[src/rtl/alu_regfile_if.sv]
// Signal bundle between a datapath controller and alu_regfile: register file
// write/read ports plus the independent combinational ALU operands and result.
interface alu_regfile_if #(
  parameter int DATA_WIDTH = 8,
  parameter int ADDR_WIDTH = 3
);
  // Write qualification: a register write happens on the rising edge only when
  // WRITE=1 and BUSYWAIT=0; BUSYWAIT stalls the write and holds all contents.
  logic                  BUSYWAIT;
  logic                  WRITE;
  logic [ADDR_WIDTH-1:0] INADDRESS;
  logic [DATA_WIDTH-1:0] IN;
  logic [ADDR_WIDTH-1:0] OUT1ADDRESS;
  logic [ADDR_WIDTH-1:0] OUT2ADDRESS;
  logic [DATA_WIDTH-1:0] OUT1;
  logic [DATA_WIDTH-1:0] OUT2;
  logic [DATA_WIDTH-1:0] DATA1;
  logic [DATA_WIDTH-1:0] DATA2;
  logic [2:0]            SELECT;
  logic [DATA_WIDTH-1:0] RESULT;
  logic                  ZERO;

  modport master (
    output BUSYWAIT, WRITE, INADDRESS, IN, OUT1ADDRESS, OUT2ADDRESS,
    output DATA1, DATA2, SELECT,
    input  OUT1, OUT2, RESULT, ZERO
  );

  modport slave (
    input  BUSYWAIT, WRITE, INADDRESS, IN, OUT1ADDRESS, OUT2ADDRESS,
    input  DATA1, DATA2, SELECT,
    output OUT1, OUT2, RESULT, ZERO
  );
endinterface

[src/rtl/alu_regfile.sv]
// Eight-entry register file with two combinational read ports, plus a
// separate combinational ALU (forward/add/and/or) sharing no internal path.
module alu_regfile #(
  parameter int DATA_WIDTH = 8,
  parameter int ADDR_WIDTH = 3
) (
  input  logic          CLK,
  input  logic          RESET,
  alu_regfile_if.slave  bus
);
  localparam int NUM_REGS = 1 << ADDR_WIDTH;

  logic [DATA_WIDTH-1:0] regs_q [NUM_REGS];
  logic [DATA_WIDTH-1:0] regs_d [NUM_REGS];
  logic [DATA_WIDTH-1:0] result;

  always_comb begin
    regs_d = regs_q;
    if (bus.WRITE && !bus.BUSYWAIT) begin
      regs_d[bus.INADDRESS] = bus.IN;
    end
  end

  // Reset wins over any write presented on the same edge.
  always_ff @(posedge CLK) begin
    if (RESET) begin
      for (int i = 0; i < NUM_REGS; i++) begin
        regs_q[i] <= '0;
      end
    end else begin
      regs_q <= regs_d;
    end
  end

  // Reads come straight from storage, so a same-cycle write is not bypassed.
  assign bus.OUT1 = regs_q[bus.OUT1ADDRESS];
  assign bus.OUT2 = regs_q[bus.OUT2ADDRESS];

  always_comb begin
    result = '0;
    case (bus.SELECT)
      3'b000:  result = bus.DATA2;
      3'b001:  result = bus.DATA1 + bus.DATA2;
      3'b010:  result = bus.DATA1 & bus.DATA2;
      3'b011:  result = bus.DATA1 | bus.DATA2;
      default: result = '0;
    endcase
  end

  assign bus.RESULT = result;
  assign bus.ZERO   = (result == '0);
endmodule

[src/flat_wrapper.sv]
// flat-port wrapper written by rule: the top's interface ports become plain ports
module alu_regfile_flat 
#(
  parameter int DATA_WIDTH = 8,
  parameter int ADDR_WIDTH = 3
)
  (CLK, RESET, bus_BUSYWAIT, bus_WRITE, bus_INADDRESS, bus_IN, bus_OUT1ADDRESS, bus_OUT2ADDRESS, bus_DATA1, bus_DATA2, bus_SELECT, bus_OUT1, bus_OUT2, bus_RESULT, bus_ZERO);
  alu_regfile_if #(.DATA_WIDTH(DATA_WIDTH), .ADDR_WIDTH(ADDR_WIDTH)) bus_i ();
  input  logic CLK;
  input  logic RESET;
  input wire logic [$bits(bus_i.BUSYWAIT)-1:0] bus_BUSYWAIT;
  input wire logic [$bits(bus_i.WRITE)-1:0] bus_WRITE;
  input wire logic [$bits(bus_i.INADDRESS)-1:0] bus_INADDRESS;
  input wire logic [$bits(bus_i.IN)-1:0] bus_IN;
  input wire logic [$bits(bus_i.OUT1ADDRESS)-1:0] bus_OUT1ADDRESS;
  input wire logic [$bits(bus_i.OUT2ADDRESS)-1:0] bus_OUT2ADDRESS;
  input wire logic [$bits(bus_i.DATA1)-1:0] bus_DATA1;
  input wire logic [$bits(bus_i.DATA2)-1:0] bus_DATA2;
  input wire logic [$bits(bus_i.SELECT)-1:0] bus_SELECT;
  output wire logic [$bits(bus_i.OUT1)-1:0] bus_OUT1;
  output wire logic [$bits(bus_i.OUT2)-1:0] bus_OUT2;
  output wire logic [$bits(bus_i.RESULT)-1:0] bus_RESULT;
  output wire logic [$bits(bus_i.ZERO)-1:0] bus_ZERO;
  assign bus_i.BUSYWAIT = bus_BUSYWAIT;
  assign bus_i.WRITE = bus_WRITE;
  assign bus_i.INADDRESS = bus_INADDRESS;
  assign bus_i.IN = bus_IN;
  assign bus_i.OUT1ADDRESS = bus_OUT1ADDRESS;
  assign bus_i.OUT2ADDRESS = bus_OUT2ADDRESS;
  assign bus_i.DATA1 = bus_DATA1;
  assign bus_i.DATA2 = bus_DATA2;
  assign bus_i.SELECT = bus_SELECT;
  assign bus_OUT1 = bus_i.OUT1;
  assign bus_OUT2 = bus_i.OUT2;
  assign bus_RESULT = bus_i.RESULT;
  assign bus_ZERO = bus_i.ZERO;
  alu_regfile #(.DATA_WIDTH(DATA_WIDTH), .ADDR_WIDTH(ADDR_WIDTH)) u_core (.CLK(CLK), .RESET(RESET), .bus(bus_i));
endmodule
[config.mk]
export PLATFORM = ihp-sg13g2
export DESIGN_NAME = alu_regfile_flat
export DESIGN_NICKNAME = d
export VERILOG_FILES = /design/src/rtl/alu_regfile_if.sv /design/src/rtl/alu_regfile.sv /design/src/flat_wrapper.sv
export SDC_FILE = /design/constraint.sdc
export NUM_CORES = 1
export LEC_CHECK = 0
export BUFFER_PORTS_ARGS = -buffer_cell sg13g2_buf_1
export CAP_MARGIN = 15
export CORE_AREA = 30 30 158 161
export CTS_CLUSTER_DIAMETER = 200
export DETAILED_ROUTE_END_ITERATION = 8
export DIE_AREA = 0 0 188 191
export PLACE_DENSITY = 0.71
export SLEW_MARGIN = 25
export SYNTH_ARGS = -nofsm -noshare
export SYNTH_HDL_FRONTEND = slang
export SYNTH_SLANG_ARGS = --single-unit
[constraint.sdc]
create_clock -name CLK -period 1.3 [get_ports CLK]
set_input_delay 0.065 -clock CLK [delete_from_list [all_inputs] [get_ports CLK]]
set_output_delay 0.065 -clock CLK [all_outputs]
set_load 0.02 [all_outputs]
[ihp-sg13g2_excerpts/config.mk]
# Excerpt of ihp-sg13g2/config.mk
# The design's config.mk overrides what is set with ?=.
export DONT_USE_CELLS += \
sg13g2_lgcp_1 \
sg13g2_sighold \
sg13g2_slgcp_1 \
sg13g2_dfrbp_2
export MIN_ROUTING_LAYER    ?= Metal2
export MAX_ROUTING_LAYER    ?= Metal5
[ihp-sg13g2_excerpts/tech.lef]
# Excerpt of ihp-sg13g2/lef/sg13g2_tech.lef
LAYER Metal2
  TYPE ROUTING ;
  DIRECTION VERTICAL ;
  PITCH 0.48 ;
  WIDTH 0.20 ;
END Metal2
LAYER Metal3
  TYPE ROUTING ;
  DIRECTION HORIZONTAL ;
  PITCH 0.42 ;
  WIDTH 0.20 ;
END Metal3
LAYER Metal4
  TYPE ROUTING ;
  DIRECTION VERTICAL ;
  PITCH 0.48 ;
  WIDTH 0.20 ;
END Metal4
LAYER Metal5
  TYPE ROUTING ;
  DIRECTION HORIZONTAL ;
  PITCH 0.42 ;
  WIDTH 0.20 ;
END Metal5
# Excerpt of ihp-sg13g2/lef/sg13g2_stdcell.lef
SITE CoreSite
  CLASS CORE ;
  SIZE 0.48 BY 3.78 ;
END CoreSite
[ihp-sg13g2_excerpts/setRC.tcl]
# Excerpt of ihp-sg13g2/setRC.tcl
# kohm/um and pF/um, for estimates until the routed wires are extracted.
set_layer_rc -layer Metal2 -resistance 2.53519E-03 -capacitance 1.69121E-04
set_layer_rc -layer Metal3 -resistance 1.54329E-03 -capacitance 1.82832E-04
set_layer_rc -layer Metal4 -resistance 6.31424E-04 -capacitance 1.66454E-04
set_layer_rc -layer Metal5 -resistance 6.84051E-04 -capacitance 8.57431E-05
set_wire_rc -signal -resistance 2.07259E-03 -capacitance 1.73072E-04
set_wire_rc -clock -resistance 2.48603E-03 -capacitance 1.44812E-04
[ihp-sg13g2_excerpts/cells.lib]
/* Parts of the Liberty data used for synthesis and timing (excerpt, values as in the source). It
   holds, for a selection of cell families, the type with the most total area after synthesis of run
   1. Some cells of the worst setup path after synthesis of run 1 are included. Delay tables are
   given for some arcs of that path, cut to the rows and columns near its slews and loads. Of an
   arc's conditions, only those that set its delay on the path are kept. The other tables are
   samples, cut to their first index points. Other cells, attributes and tables are omitted. */
/* ihp-sg13g2/lib/sg13g2_stdcell_typ_1p20V_25C.lib */
library (sg13g2_stdcell_typ_1p20V_25C) {
  delay_model : table_lookup;
  capacitive_load_unit (1,pf);
  leakage_power_unit : "1pW";
  time_unit : "1ns";
  voltage_unit : "1V";
  input_threshold_pct_fall : 50;
  input_threshold_pct_rise : 50;
  nom_temperature : 25;
  nom_voltage : 1.2;
  output_threshold_pct_fall : 50;
  output_threshold_pct_rise : 50;
  slew_lower_threshold_pct_fall : 20;
  slew_lower_threshold_pct_rise : 20;
  slew_upper_threshold_pct_fall : 80;
  slew_upper_threshold_pct_rise : 80;
  operating_conditions (sg13g2_stdcell_typ_1p20V_25C) {
    process : 1;
    temperature : 25;
    voltage : 1.2;
  }
  power_lut_template (POWER_7x7ds1) {
    variable_1 : input_transition_time;
    variable_2 : total_output_net_capacitance;
  }
  lu_table_template (TIMING_DELAY_7x7ds1) {
    variable_1 : input_net_transition;
    variable_2 : total_output_net_capacitance;
  }
  power_lut_template (passive_POWER_7x1ds1) {
    variable_1 : input_transition_time;
  }
  cell (sg13g2_a21oi_1) {
    area : 9.072;
    cell_leakage_power : 114.477;
    pin (Y) {
      direction : "output";
      function : "!((A1*A2)+B1)";
    }
    pin (A1) {
      direction : "input";
      capacitance : 0.00301392;
      rise_capacitance : 0.00298592;
      fall_capacitance : 0.00304192;
    }
    pin (A2) {
      direction : "input";
      capacitance : 0.00304949;
      rise_capacitance : 0.00309582;
      fall_capacitance : 0.00300316;
    }
    pin (B1) {
      direction : "input";
      capacitance : 0.00287829;
      rise_capacitance : 0.0029488;
      fall_capacitance : 0.00280779;
    }
  }
  cell (sg13g2_a221oi_1) {
    area : 14.5152;
    pin (Y) {
      direction : "output";
      function : "!((A1*A2)+(B1*B2)+C1)";
      timing () {
        related_pin : "B2";
        timing_sense : negative_unate;
        timing_type : combinational;
        when : "(A1 * !A2 * B1 * !C1)";
        cell_rise (TIMING_DELAY_7x7ds1) {
          index_1 ("0.0186, 0.0966");
          index_2 ("0.001, 0.0234, 0.039");
          values ( \
            "0.107336, 0.3069, 0.444153", \
            "0.136267, 0.33759, 0.475176" \
          );
        }
      }
    }
    pin (A1) {
      direction : "input";
      capacitance : 0.00296655;
      rise_capacitance : 0.00294125;
      fall_capacitance : 0.00299185;
    }
    pin (A2) {
      direction : "input";
      capacitance : 0.00300247;
      rise_capacitance : 0.00305076;
      fall_capacitance : 0.00295419;
    }
    pin (B1) {
      direction : "input";
      capacitance : 0.00292453;
      rise_capacitance : 0.00291621;
      fall_capacitance : 0.00293285;
    }
    pin (B2) {
      direction : "input";
      capacitance : 0.00302059;
      rise_capacitance : 0.00308525;
      fall_capacitance : 0.00295594;
    }
    pin (C1) {
      direction : "input";
      capacitance : 0.0028559;
      rise_capacitance : 0.00293337;
      fall_capacitance : 0.00277843;
    }
  }
  cell (sg13g2_buf_4) {
    area : 14.5152;
    pin (X) {
      direction : "output";
      function : "A";
      timing () {
        related_pin : "A";
        timing_sense : positive_unate;
        timing_type : combinational;
        cell_rise (TIMING_DELAY_7x7ds1) {
          index_1 ("0.0186, 0.0966, 0.174");
          index_2 ("0.001, 0.0936");
          values ( \
            "0.0708627, 0.146472", \
            "0.112562, 0.189354", \
            "0.142069, 0.221334" \
          );
        }
      }
    }
    pin (A) {
      direction : "input";
      capacitance : 0.00370215;
      rise_capacitance : 0.0038592;
      fall_capacitance : 0.00354511;
    }
  }
  cell (sg13g2_dfrbpq_1) {
    area : 48.9888;
    cell_leakage_power : 510.516;
    pin (Q) {
      direction : "output";
      function : "IQ";
    }
    pin (CLK) {
      direction : "input";
      capacitance : 0.00276968;
      rise_capacitance : 0.00296935;
      fall_capacitance : 0.00253673;
      internal_power () {
        rise_power (passive_POWER_7x1ds1) {
          index_1 ("0.0186, 0.0966, 0.174");
          values ( \
            "0.0110468, 0.0106605, 0.0106869" \
          );
        }
      }
    }
    pin (D) {
      direction : "input";
      capacitance : 0.00141962;
      rise_capacitance : 0.00140953;
      fall_capacitance : 0.00142972;
    }
    pin (RESET_B) {
      direction : "input";
      capacitance : 0.00508666;
      rise_capacitance : 0.00509659;
      fall_capacitance : 0.00507838;
    }
    ff (IQ,IQN) {
      clear : "RESET_B'";
      clocked_on : "CLK";
      next_state : "D";
    }
  }
  cell (sg13g2_mux4_1) {
    area : 38.1024;
    cell_leakage_power : 464.975;
    pin (X) {
      direction : "output";
      function : "(A0*(!S0*!S1))+(A1*(S0*!S1))+(A2*(!S0*S1))+(A3*(S0*S1))";
      internal_power () {
        related_pin : "S1";
        rise_power (POWER_7x7ds1) {
          index_1 ("0.0186, 0.0966");
          index_2 ("0.001, 0.0234");
          values ( \
            "0.00743647, 0.00773567", \
            "0.00772987, 0.00809227" \
          );
        }
      }
    }
    pin (A0) {
      direction : "input";
      capacitance : 0.0027824;
      rise_capacitance : 0.00282588;
      fall_capacitance : 0.00273892;
    }
    pin (A1) {
      direction : "input";
      capacitance : 0.00275974;
      rise_capacitance : 0.00280055;
      fall_capacitance : 0.00271894;
    }
    pin (A2) {
      direction : "input";
      capacitance : 0.00278105;
      rise_capacitance : 0.0028228;
      fall_capacitance : 0.0027393;
    }
    pin (A3) {
      direction : "input";
      capacitance : 0.00284281;
      rise_capacitance : 0.00288339;
      fall_capacitance : 0.00280222;
    }
    pin (S0) {
      direction : "input";
      capacitance : 0.00824878;
      rise_capacitance : 0.00983066;
      fall_capacitance : 0.0066669;
    }
    pin (S1) {
      direction : "input";
      capacitance : 0.00501805;
      rise_capacitance : 0.0050733;
      fall_capacitance : 0.0049628;
    }
  }
  cell (sg13g2_nand2_1) {
    area : 7.2576;
    cell_leakage_power : 81.2456;
    pin (Y) {
      direction : "output";
      function : "!(A*B)";
    }
    pin (A) {
      direction : "input";
      capacitance : 0.00288593;
      rise_capacitance : 0.00292764;
      fall_capacitance : 0.00284422;
    }
    pin (B) {
      direction : "input";
      capacitance : 0.00297812;
      rise_capacitance : 0.00309603;
      fall_capacitance : 0.0028602;
    }
  }
  cell (sg13g2_nor4_2) {
    area : 21.7728;
    pin (Y) {
      direction : "output";
      function : "!(A+B+C+D)";
      timing () {
        related_pin : "B";
        timing_sense : negative_unate;
        timing_type : combinational;
        cell_fall (TIMING_DELAY_7x7ds1) {
          index_1 ("0.174, 0.3294, 0.6408");
          index_2 ("0.001, 0.0468");
          values ( \
            "0.0791979, 0.167678", \
            "0.105038, 0.224296", \
            "0.139301, 0.306882" \
          );
        }
      }
    }
    pin (A) {
      direction : "input";
      capacitance : 0.00575888;
      rise_capacitance : 0.00569235;
      fall_capacitance : 0.0058254;
    }
    pin (B) {
      direction : "input";
      capacitance : 0.00571716;
      rise_capacitance : 0.00569981;
      fall_capacitance : 0.0057345;
    }
    pin (C) {
      direction : "input";
      capacitance : 0.00567206;
      rise_capacitance : 0.00570015;
      fall_capacitance : 0.00564397;
    }
    pin (D) {
      direction : "input";
      capacitance : 0.00553397;
      rise_capacitance : 0.00571868;
      fall_capacitance : 0.00534926;
    }
  }
  cell (sg13g2_o21ai_1) {
    area : 9.072;
    pin (Y) {
      direction : "output";
      function : "!((A1+A2)*B1)";
      timing () {
        related_pin : "A1";
        timing_sense : negative_unate;
        timing_type : combinational;
        cell_fall (TIMING_DELAY_7x7ds1) {
          index_1 ("0.0186, 0.0966");
          index_2 ("0.001, 0.0234");
          values ( \
            "0.0463427, 0.141384", \
            "0.0732122, 0.176555" \
          );
        }
      }
    }
    pin (A1) {
      direction : "input";
      capacitance : 0.00337155;
      rise_capacitance : 0.00346418;
      fall_capacitance : 0.00327892;
    }
    pin (A2) {
      direction : "input";
      capacitance : 0.0033406;
      rise_capacitance : 0.00352754;
      fall_capacitance : 0.00315366;
    }
    pin (B1) {
      direction : "input";
      capacitance : 0.00320963;
      rise_capacitance : 0.00329962;
      fall_capacitance : 0.00311964;
    }
  }
  cell (sg13g2_xnor2_1) {
    area : 14.5152;
    pin (Y) {
      direction : "output";
      function : "!(A^B)";
      timing () {
        related_pin : "B";
        timing_sense : non_unate;
        timing_type : combinational;
        cell_fall (TIMING_DELAY_7x7ds1) {
          index_1 ("0.0186, 0.0966, 0.174");
          index_2 ("0.001, 0.0234, 0.039");
          values ( \
            "0.0417193, 0.137047, 0.201079", \
            "0.0675306, 0.173567, 0.238452", \
            "0.0833229, 0.204682, 0.272579" \
          );
        }
      }
    }
    pin (A) {
      direction : "input";
      capacitance : 0.00562179;
      rise_capacitance : 0.00565498;
      fall_capacitance : 0.0055886;
    }
    pin (B) {
      direction : "input";
      capacitance : 0.00508831;
      rise_capacitance : 0.00510961;
      fall_capacitance : 0.00506701;
    }
  }
}
; Use of the excerpt's cells after synthesis of run 1
[synth_cells_by_type]
columns = cell, n, area_um2
row1 = dfrbpq_1, 64, 3135.3
row2 = mux4_1, 32, 1219.3
row3 = a21oi_1, 77, 698.5
row4 = nand2_1, 93, 675.0
row5 = o21ai_1, 49, 444.5
row6 = a221oi_1, 9, 130.6
row7 = xnor2_1, 4, 58.1
row8 = nor4_2, 1, 21.8
row9 = buf_4, 1, 14.5
row10 = types not in the excerpt (22), 171, 1616.6
row11 = total, 501, 8014.2

; Cell delays on the worst setup path before layout of run 1
; OpenSTA, ideal clock, no wires.
[synth_launch]
kind = input to output
input_arrival_ns = 0.0650
[synth_arcs]
columns = cell, pins, edge_in_out, input_slew_ns, fanout, load_pF, arc_delay_ns, t_out_ns
row1 = a21o_1, A2 -> X, fall -> fall, 0.0000, 2, 0.0060, 0.1073, 0.1723
row2 = a221oi_1, B2 -> Y, fall -> rise, 0.0359, 1, 0.0039, 0.1393, 0.3116
row3 = buf_4, A -> X, rise -> rise, 0.1184, 7, 0.0214, 0.1380, 0.4496
row4 = o21ai_1, A1 -> Y, rise -> fall, 0.0425, 5, 0.0136, 0.1096, 0.5592
row5 = o21ai_1, A2 -> Y, fall -> rise, 0.0990, 3, 0.0110, 0.1616, 0.7208
row6 = xnor2_1, B -> Y, rise -> fall, 0.1499, 1, 0.0030, 0.0888, 0.8096
row7 = a221oi_1, A1 -> Y, fall -> rise, 0.0484, 2, 0.0257, 0.3393, 1.1489
row8 = nor4_2, B -> Y, rise -> fall, 0.3839, 1, 0.0200, 0.1640, 1.3129
[synth_capture]
arrival_time_ns = 1.3129
required_ns = 1.2350
slack_ns = -0.0779

==> out/metrics.yaml, run 1 <==
status: "complete, but fails checks"
violations: "negative hold slack, max-fanout violations, negative setup slack"
final_cell_area_sq_um: 9950
dp_worst_setup_slack_ns: -0.1675
holdWs_ns: -0.001726
endpoint_kind: "primary output"
yosysWarnings: 1
clock_sinks: 64
drive_gt1_share_pct: 5.957
leakage_uw: 0.4479
grt.overflow.total: 0
place_congestion: 0.5128
finalCritPeriodShare_pct: 112.8
synth_compound_area_share_pct: 16.66
synthMuxAreaShare_pct: 19.06
layout.cells.most_common: "buf_1"
diodes: 0
routedWlPerCell_um: 27.30
fin_total_pwr_uw: 4802
start_kind: "input pin"
grt_use_total_pct: 7.201
firstDrtPassIters: 4
setup_viol: 4
placed_area_sq_um: 9342
period_needed_ns: 1.467
critPathKind: "input pin to primary output"
clkTransAtPathRegs_ns: 0.03
die_h_um: 191
drtAntennaViolNets: 0
vias_per_cell: 6.152
cap_violations: 0
routed_wl_um: 19250
largest_reg_flops: 64
hold_class: "input pin to flip-flop"
final_nets: 747
detailed_place_hpwl_um: 15470
synth-main-ff-cell: "dfrbpq_1"
taps: 0
chipWidth_um: 188
synth_comb_area_leader: "multiplexers"
fin_skew_ns: 0
initialDrtViolationCount: 224
worst_slack_ns: -0.1667
row_count: 34
grt_setup_unrepaired: "yes"
pwr_density_cell_nw_per_um2: 482.6
cts_tree: "done"
arrival_ns: 1.40
synth_cell_type_count: 31
reg2reg_slack_ns: 0.79
yosysTopAreaCell: "dfrbpq_1"
portBuffers: 64
netlist_area_sq_um: 8014
crit_fanout: 5
grt_pass1_wl_um: 29880
cts-root-buf: "buf_4"
grt_pass1_vias: 4351
cts.htree.levels: 4
cts_buffer_depth: 2
vias: 4337
fmaxAchievable_ghz: 0.6818
regMostFlops: "u_core.regs_q"
synth-simple-area-share_pct: 18.86
antenna_found_initial: 0
reg2reg_to: "u_core.regs_q[47]"
hold_violations: 1
yosys_register_bits: 64
reg_top3: "u_core.regs_q: 64 flops"
cts_buffers: 17
grt_max_degree: 17
r2r_start: "u_core.regs_q[47]"
ioPinCount: 65
maxSlewViolCount: 0
critPathRequiredTime_ns: 1.24
synth_top_area_share_pct: 39.12
hold_end: "u_core.regs_q[27]"
hold_path_depth: 3
synth_xor_xnor_area_share_pct: 0.9056
area_growth_pct: 24.16
synth_seq_area_share_pct: 39.12
r2r_cells: 2
start_util_pct: 48.84
synthTopCellsByArea: "dfrbpq_1 39%, mux4_1 15%, a21oi_1 8.7%"
synthCells: 501
relSlewSlack_pct: 86.76
tightestPinTransition_ns: 0.3321
drv_fanout: 1
max-vdd-ir-drop_mv: 10.57
final_cell_mix: "151 x buf_1, 93 x nand2_1, 76 x a21oi_1"
die_area_sq_um: 35910
synth.avg_cell_area_sq_um: 16.00
drc_errors: 0
clock_latency_ns: 0.32
fin_setup_tns_ns: -0.3764
core_area_sq_um: 16410
hold_path_startpoint: "bus_IN[3]"
final cells by class:
cell class / instances / area (sq um)
multi-input cells: 377 / 4463
clock buffers: 17 / 391.9
repair buffers: 174 / 1446
fillers: 886 / 6459
tie cells: 64 / 464.5
inverters: 9 / 48.99
flip-flops and latches: 64 / 3135
metal layers:
layer | wire (um) | track usage, % | vias to the layer above
Metal2 | 10380 | 19.10 | 1974
Metal3 | 8090 | 10.64 | 151
Metal5 | 0 | 0 | -
Metal1 | - | - | 2212
Metal4 | 772 | 0.09929 | 0
timing repair:
action	in CTS	in global routing
pin swaps	10	6
hold buffers	2	1
setup buffers	1	5
endpoints found under the setup margin	5	6
hold endpoints to repair	3	4
gates resized for setup	13	7
worst max-delay path by stage:
stage                    end          from  slack [ns]
2_1_floorplan       bus_ZERO  bus_DATA1[0]       -0.06
6_report            bus_ZERO  bus_DATA2[0]       -0.17
5_1_grt             bus_ZERO  bus_DATA2[0]       -0.23
3_3_place_gp        bus_ZERO  bus_DATA1[0]       -0.13
3_5_place_dp   bus_RESULT[6]  bus_DATA1[0]       -0.17
4_1_cts             bus_ZERO  bus_DATA2[0]       -0.14
per-stage QoR:
stage	cells	utilization (%)
floorplan	564	-
CTS	701	60.12
detailed placement	682	56.93
global route	705	60.64
global placement	682	56.93
finish	705	60.64
cells by family (layout without fill, tap and decap cells):
family          count (synthesis)  in the layout
simple gates                  183            183
compound gates                140            140
flops                          64             64
buf+inv                        59            200
mux                            49             49
xor+xnor                        5              5
other cells                     1             64
worst max-delay path, cell delays in order:
cell and delay, ns:
buf_16 0.06, a21o_1 0.12, a221oi_1 0.14, buf_2 0.13, buf_1 0.08, o21ai_1 0.08
o21ai_1 0.20, xnor2_1 0.12, a221oi_1 0.21, nor4_2 0.07, buf_2 0.12
synthesized netlist by cell type (2+ instances only):
library cell  count
or2_1             6
nand3_1           2
nand2b_1         22
a21oi_1          77
nand3b_1          2
mux2_1           17
nand4_1           4
nand2_1          93
buf_2             3
xnor2_1           4
inv_1             9
mux4_1           32
and2_1            6
and3_1            2
buf_1            46
a21o_1            4
nor4_1            4
o21ai_1          49
nor2_1           22
dfrbpq_1         64
nor3_1           10
a221oi_1          9
nor2b_1           6
power breakdown:
group          switching (uW)  internal, uW
Clock                     544           925
Sequential               12.0          2690
Combinational             321           305
Total                     877          3920
Note: power is estimated with default switching activity, not from simulation.
==> run 2: changes to the inputs <==
- ABC_AREA: unset -> 1
- CORE_AREA: 30 30 158 161 -> 30 30 155 158
- DIE_AREA: 0 0 188 191 -> 0 0 185 188
==> run 2 against run 1 <==
  * The flow finishes with violations (max-fanout violations)
  * Non-clock buffer count is 36 lower
  * Cell count is 10% higher
  * Via count is 5.9% higher
  * Fmax is 16% higher
  * Die area is 3.1% lower
  * Global-route usage is 0.16 points lower
  * Wire length is 4.4% lower
  * Critical path type unchanged
  * Critical endpoint unchanged
  * Largest power group unchanged
  * Highest routed layer unchanged
==> out/metrics.yaml, run 2 <==
cts_buffer_depth: 2  # unchanged
cp_slowest_stage_delay_ns: 0.13  # was 0.21 ns
diodes: 0  # unchanged
synth_seq_area_share_pct: 40.94  # was 39.12%
wl_metal2_um: 9355  # was 10380 um
yosysWarnings: 1  # unchanged
fin_skew_ns: 0  # unchanged
layout.cells.most_common: "a21oi_1"  # was buf_1
grt.overflow.total: 0  # unchanged
max-vdd-ir-drop_mv: 15.79  # was 10.57 mV
worst_slack_ns: 0.03860  # was -0.1667 ns
crit_top_cell: "nand2_2"
wl_metal3_um: 7735  # was 8090 um
die_area_sq_um: 34780  # was 35910 sq um
grt_use_total_pct: 7.040  # was 7.201%
netlist_area_sq_um: 7659  # was 8014 sq um
firstDrtPassIters: 5  # was 4
relSlewSlack_pct: 89.65  # was 86.76%
drc_errors: 0  # unchanged
cts_tree: "done"  # unchanged
regMostFlops: "u_core.regs_q"  # unchanged
violations: "max-fanout violations"  # was negative hold slack, max-fanout violations, negative setup slack
leakage_uw: 0.4299  # was 0.4479 uW
endpoint_kind: "primary output"  # unchanged
grt_pass1_vias: 4392  # was 4351
hold_violations: 0  # was 1
fin_setup_tns_ns: 0  # was -0.3764 ns
taps: 0  # unchanged
antenna_found_initial: 0  # unchanged
row_count: 33  # was 34
routed_wl_um: 18390  # was 19250 um
die_h_um: 188  # was 191 um
crit_fanout: 3  # was 5
initialDrtViolationCount: 285  # was 224
synth_cell_type_count: 24  # was 31
area_growth_pct: 21.42  # was 24.16%
arrival_ns: 1.20  # was 1.40 ns
setup_viol: 0  # was 4
crit_buf_inv: 2  # was 4
grt_setup_unrepaired: "yes"  # unchanged
clock_latency_ns: 0.33  # was 0.32 ns
vias_per_cell: 5.904  # was 6.152
holdWs_ns: 0.02161  # was -0.001726 ns
crit_family: "simple AND/OR/NAND/NOR gates"  # was compound AO/OA/AOI/OAI gates
synth.avg_cell_area_sq_um: 12.62  # was 16.00 sq um
start_kind: "input pin"  # unchanged
synth_top_area_share_pct: 40.94  # was 39.12%
maxSlewViolCount: 0  # unchanged
cap_violations: 0  # unchanged
yosysTopAreaCell: "dfrbpq_1"  # unchanged
drtAntennaViolNets: 0  # unchanged
grt_pass1_wl_um: 28310  # was 29880 um
finalCritPeriodShare_pct: 97.03  # was 112.8%
yosys-top-cells-count: "151 x a21oi_1, 88 x inv_1, 86 x o21ai_1, 74 x nand2_1, 64 x dfrbpq_1"  # was 93 x nand2_1, 77 x a21oi_1, 64 x dfrbpq_1, 49 x o21ai_1, 46 x buf_1
synthMostInstantiatedCell: "a21oi_1"  # was nand2_1
finish.utilization_pct: 59.96  # was 60.64%
synth-main-ff-cell: "dfrbpq_1"  # unchanged
final_cell_mix: "151 x a21oi_1, 124 x buf_1, 88 x inv_1"  # was 151 x buf_1, 93 x nand2_1, 76 x a21oi_1
tightestPinTransition_ns: 0.2594  # was 0.3321 ns
grt_max_degree: 17  # unchanged
synthCells: 607  # was 501
status: "complete, but fails checks"  # unchanged
reg2reg_slack_ns: 0.84  # was 0.79 ns
clock_sinks: 64  # unchanged
chipWidth_um: 185  # was 188 um
hold_class: "input pin to flip-flop"  # unchanged
path_cells: "buf_2 > nor2_2 > o21ai_1 > nand2_2 > nand2_2 > nand2_2 > nand2_2 > nand2_2 > nand2_2 > o21ai_1 > nor2_1 > nand3_1 > nor2_2 > nor2b_2 > buf_8"  # was buf_16 > a21o_1 > a221oi_1 > buf_2 > buf_1 > o21ai_1 > o21ai_1 > xnor2_1 > a221oi_1 > nor4_2 > buf_2
start_util_pct: 49.39  # was 48.84%
critPathKind: "input pin to primary output"  # unchanged
cts_hold_buf: 0  # was 2
reg_top3: "u_core.regs_q: 64 flops"  # unchanged
vias: 4593  # was 4337
crit_slowest_cell: "o21ai_1"  # was a221oi_1
cts_buffers: 17  # unchanged
drv_fanout: 1  # unchanged
yosys_register_bits: 64  # unchanged
drive_gt1_share_pct: 7.969  # was 5.957%
clkTransAtPathRegs_ns: 0.03  # about the same
cts.htree.levels: 4  # unchanged
cts-root-buf: "buf_4"  # unchanged
synthTopCellsByArea: "dfrbpq_1 41%, a21oi_1 18%, o21ai_1 10%"  # was dfrbpq_1 39%, mux4_1 15%, a21oi_1 8.7%
portBuffers: 64  # unchanged
largest_reg_flops: 64  # unchanged
detailed_place_hpwl_um: 15330  # was 15470 um
fmaxAchievable_ghz: 0.7928  # was 0.6818 GHz
period_needed_ns: 1.261  # was 1.467 ns
route.metal4.wl_um: 1302  # was 772 um
final_nets: 820  # was 747
place_congestion: 0.5369  # was 0.5128
ioPinCount: 65  # unchanged
critPathRequiredTime_ns: 1.24  # about the same
dp_worst_setup_slack_ns: -0.05109  # was -0.1675 ns
core_area_sq_um: 15510  # was 16410 sq um
pwr_density_cell_nw_per_um2: 516.1  # was 482.6 nW/um^2
routedWlPerCell_um: 23.64  # was 27.30 um
## run 2: what timing repair did
action,CTS,global route
endpoints found under the setup margin,1,2
pin swaps,5,8
gates resized for setup,3,12
setup buffers,3,3
## run 2: power by group
part	internal [uW]	switching, uW
Clock	926	533
Combinational	204	410
Sequential	2720	7.60
## run 2: worst reg2reg max path, stage delays in order (launching register included)
cell and delay, ns:
dfrbpq_1 0.18, inv_1 0.06, a21oi_1 0.09
## run 2: per-layer routing
layer	GRT usage [%]	share of wire, %
Metal2	17.56	51
Metal3	10.68	42
Metal4	0.6343	7.1
Metal5	0	0
## run 2: final timing paths
kind | from | to | cells past startpoint
setup / recovery | bus_DATA1[1] | bus_ZERO | 15
hold / removal | bus_INADDRESS[0] | u_core.regs_q[26] | 4
hold reg to reg | u_core.regs_q[8] | u_core.regs_q[8] | 2
setup reg to reg | u_core.regs_q[3] | u_core.regs_q[3] | 2
## run 2: logic make-up (layout without fill, tap and decap cells)
group / Yosys count / in the layout / synth area share (%)
buffers and inverters: 138 / 246 / 11.26
and+or+nand+nor: 128 / 128 / 13.84
xor gates and xnor gates: 1 / 1 / 0.1896
other: 1 / 64 / 0.09478
DFF: 64 / 64 / 40.94
AOI/OAI and AO/OA: 275 / 275 / 33.68
## run 2: through the flow
stage                     total power (uW)  instances  instance area (sq um)
after floorplan                       3137        670                   8116
after global placement                3315        755                   8753
after detailed placement              3335        755                   8753
after CTS                             4807        775                   9184
after global routing                  4973        778                   9299
final                                 4799        778                   9299
## run 2: final cells by class
cell class                 count  area, sq um
clock buffer                  17        391.9
fill                         868         6209
inverter                      91        504.4
multi-input combinational    404         3676
sequential                    64         3135
tie                           64        464.5
timing repair buffer         138         1127
==> run 3: changes to the inputs <==
- CORE_AREA: 30 30 155 158 -> 30 30 193 115
- DIE_AREA: 0 0 185 188 -> 0 0 223 145
- PLACE_DENSITY: 0.71 -> 0.82
- SLEW_MARGIN: 25 -> 10
==> run 3 against run 2 <==
  * Combinational power rose by 5.7%
  * Wire length grew 15%
  * Setup slack worse by 0.079 ns
  * Largest cell class unchanged
  * Largest power group unchanged
  * Via count up 6.7%
  * The run ends with max-fanout violations, negative setup slack unresolved
==> out/metrics.yaml, run 3 (same netlist as run 2, synthesis figures left out) <==
firstDrtPassIters: 5  # unchanged
period_needed_ns: 1.340  # was 1.261 ns
grt.overflow.total: 0  # unchanged
pwr-share-comb_pct: 10.9  # was 12.8%
place_congestion: 0.5164  # was 0.5369
start_kind: "input pin"  # unchanged
grt_pass1_vias: 4679  # was 4392
reg_top3: "u_core.regs_q: 64 flops"  # unchanged
initialDrtViolationCount: 415  # was 285
cts_tree: "done"  # unchanged
portBuffers: 64  # unchanged
ioPinCount: 65  # unchanged
cp-endpoint: "bus_ZERO"  # unchanged
critPathRequiredTime_ns: 1.24  # about the same
largest_reg_flops: 64  # unchanged
relSlewSlack_pct: 88.03  # was 89.65%
diodes: 0  # unchanged
fin_setup_tns_ns: -0.04034  # was 0 ns
grt_use_total_pct: 8.462  # was 7.040%
die_area_sq_um: 32340  # was 34780 sq um
r2r_start: "u_core.regs_q[62]"  # was u_core.regs_q[3]
grt_pass1_wl_um: 31620  # was 28310 um
max-vdd-ir-drop_mv: 9.264  # was 15.79 mV
fin_total_pwr_uw: 5943  # was 4799 uW
sw_frac_of_total_pct: 19.77  # was 19.82%
grt_busiest_layer: "Metal2"  # unchanged
drc_errors: 0  # unchanged
hold_class: "input pin to flip-flop"  # unchanged
cap_violations: 0  # unchanged
fmaxAchievable_ghz: 0.7461  # was 0.7928 GHz
routed_wl_um: 21140  # was 18390 um
power_switching_uw: 1175  # was 951.2 uW
die_h_um: 145  # was 188 um
use_metal3_pct: 14.50  # was 10.68%
finalCritPeriodShare_pct: 103.1  # was 97.03%
taps: 0  # unchanged
pwr_density_cell_nw_per_um2: 612.8  # was 516.1 nW/um^2
hold_violations: 0  # unchanged
arrival_ns: 1.28  # was 1.20 ns
reg2reg_to: "u_core.regs_q[62]"  # was u_core.regs_q[3]
clock_sinks: 64  # unchanged
maxSlewViolCount: 0  # unchanged
area_growth_pct: 26.63  # was 21.42%
vias_per_cell: 6.282  # was 5.904
crit_path_start: "bus_DATA1[0]"  # was bus_DATA1[1]
reg2reg_slack_ns: 0.82  # was 0.84 ns
use_metal2_pct: 19.36  # was 17.56%
tightestPinTransition_ns: 0.3001  # was 0.2594 ns
core_area_sq_um: 13530  # was 15510 sq um
vias: 4900  # was 4593
cts_hold_buf: 0  # unchanged
endpoint_kind: "primary output"  # unchanged
status: "complete, but fails checks"  # unchanged
drive_gt1_share_pct: 8.846  # was 7.969%
finish.utilization_pct: 71.67  # was 59.96%
violations: "max-fanout violations, negative setup slack"  # was max-fanout violations
drtAntennaViolNets: 0  # unchanged
final_nets: 822  # was 820
critPathKind: "input pin to primary output"  # unchanged
drv_fanout: 1  # unchanged
cts.htree.levels: 4  # unchanged
grt_setup_unrepaired: "yes"  # unchanged
row_count: 22  # was 33
holdWs_ns: 0.09454  # was 0.02161 ns
power.internal_uw: 4767  # was 3848 uW
clkTransAtPathRegs_ns: 0.03  # about the same
fin_skew_ns: 0  # unchanged
detailed_place_hpwl_um: 16610  # was 15330 um
clock_latency_ns: 0.29  # was 0.33 ns
chipWidth_um: 223  # was 185 um
start_util_pct: 56.60  # was 49.39%
cts_buffers: 17  # unchanged
regMostFlops: "u_core.regs_q"  # unchanged
cts_buffer_depth: 2  # unchanged
power_frac_seq_pct: 45.9  # was 56.8%
cts-root-buf: "buf_8"  # was buf_4
pwr-share-clk_pct: 43.1  # was 30.4%
worst_slack_ns: -0.04034  # was 0.03860 ns
dp_worst_setup_slack_ns: -0.1016  # was -0.05109 ns
r2r_cells: 2  # unchanged
setup_viol: 1  # was 0
crit_fanout: 3  # unchanged
antenna_found_initial: 0  # unchanged
layout.cells.most_common: "a21oi_1"  # unchanged
final_cell_mix: "151 x a21oi_1, 125 x buf_1, 87 x inv_1"  # was 151 x a21oi_1, 124 x buf_1, 88 x inv_1
routedWlPerCell_um: 27.10  # was 23.64 um
gr-usage-metal4_pct: 0.2126  # was 0.6343%
grt_max_degree: 17  # unchanged
leakage_uw: 0.3042  # was 0.4299 uW
run 3: routing by layer:
layer   share of wire, %  wire, um
Metal2                47     10010
Metal3                46      9624
Metal4               6.0      1265
Metal5               1.1       235
run 3: power by group through the flow:
stage / clock (uW) / sequential (uW) / combinational, uW
2_1_floorplan: 0 / 2750 / 388
3_3_place_gp: 0 / 2750 / 561
3_5_place_dp: 0 / 2750 / 587
4_1_cts: 2570 / 2730 / 612
5_1_grt: 2640 / 2730 / 708
6_report: 2560 / 2730 / 650
run 3: area by class of cell:
| cell class | count | area [sq um] |
|---|---|---|
| fillers | 644 | 3834 |
| tie cells | 64 | 464.5 |
| clock buffers | 17 | 749.3 |
| repair buffers | 140 | 1149 |
| inverters | 91 | 506.2 |
| multi-input cells | 404 | 3694 |
| flip-flops and latches | 64 | 3135 |
run 3: what timing repair did:
action                                  CTS  global route
pin swaps                                10            11
gates resized for setup                  17             7
setup buffers                             6             4
endpoints found under the setup margin    1             3
run 3: through the flow:
step                      instances  cell area, sq um
final                           780              9698
after global routing            780              9698
after CTS                       777              9585
after detailed placement        755              8742
after global placement          755              8742
after floorplan                 670              8116
run 3: worst min-delay path by stage:
stage,start,to,slack [ns],cells past startpoint
final,bus_IN[6],u_core.regs_q[38],0.09,3
after global routing,RESET,u_core.regs_q[45],0.11,4
after CTS,RESET,u_core.regs_q[45],0.08,4
after detailed placement,u_core.regs_q[2],u_core.regs_q[2],0.30,2
after global placement,u_core.regs_q[58],u_core.regs_q[58],0.29,2
after floorplan,RESET,u_core.regs_q[24],0.25,3
run 3: critical path, cell delays in order:
cell and delay [ns]:
buf_16 0.05, nand2_2 0.06, o21ai_1 0.15, nand2_2 0.09, nand2_2 0.05, nand2_2 0.06
nand2_2 0.05, nand2_2 0.08, nand2_2 0.04, o21ai_1 0.09, nor2_2 0.10, nand3_1 0.11
nor2_2 0.07, nor2b_2 0.12, buf_8 0.09
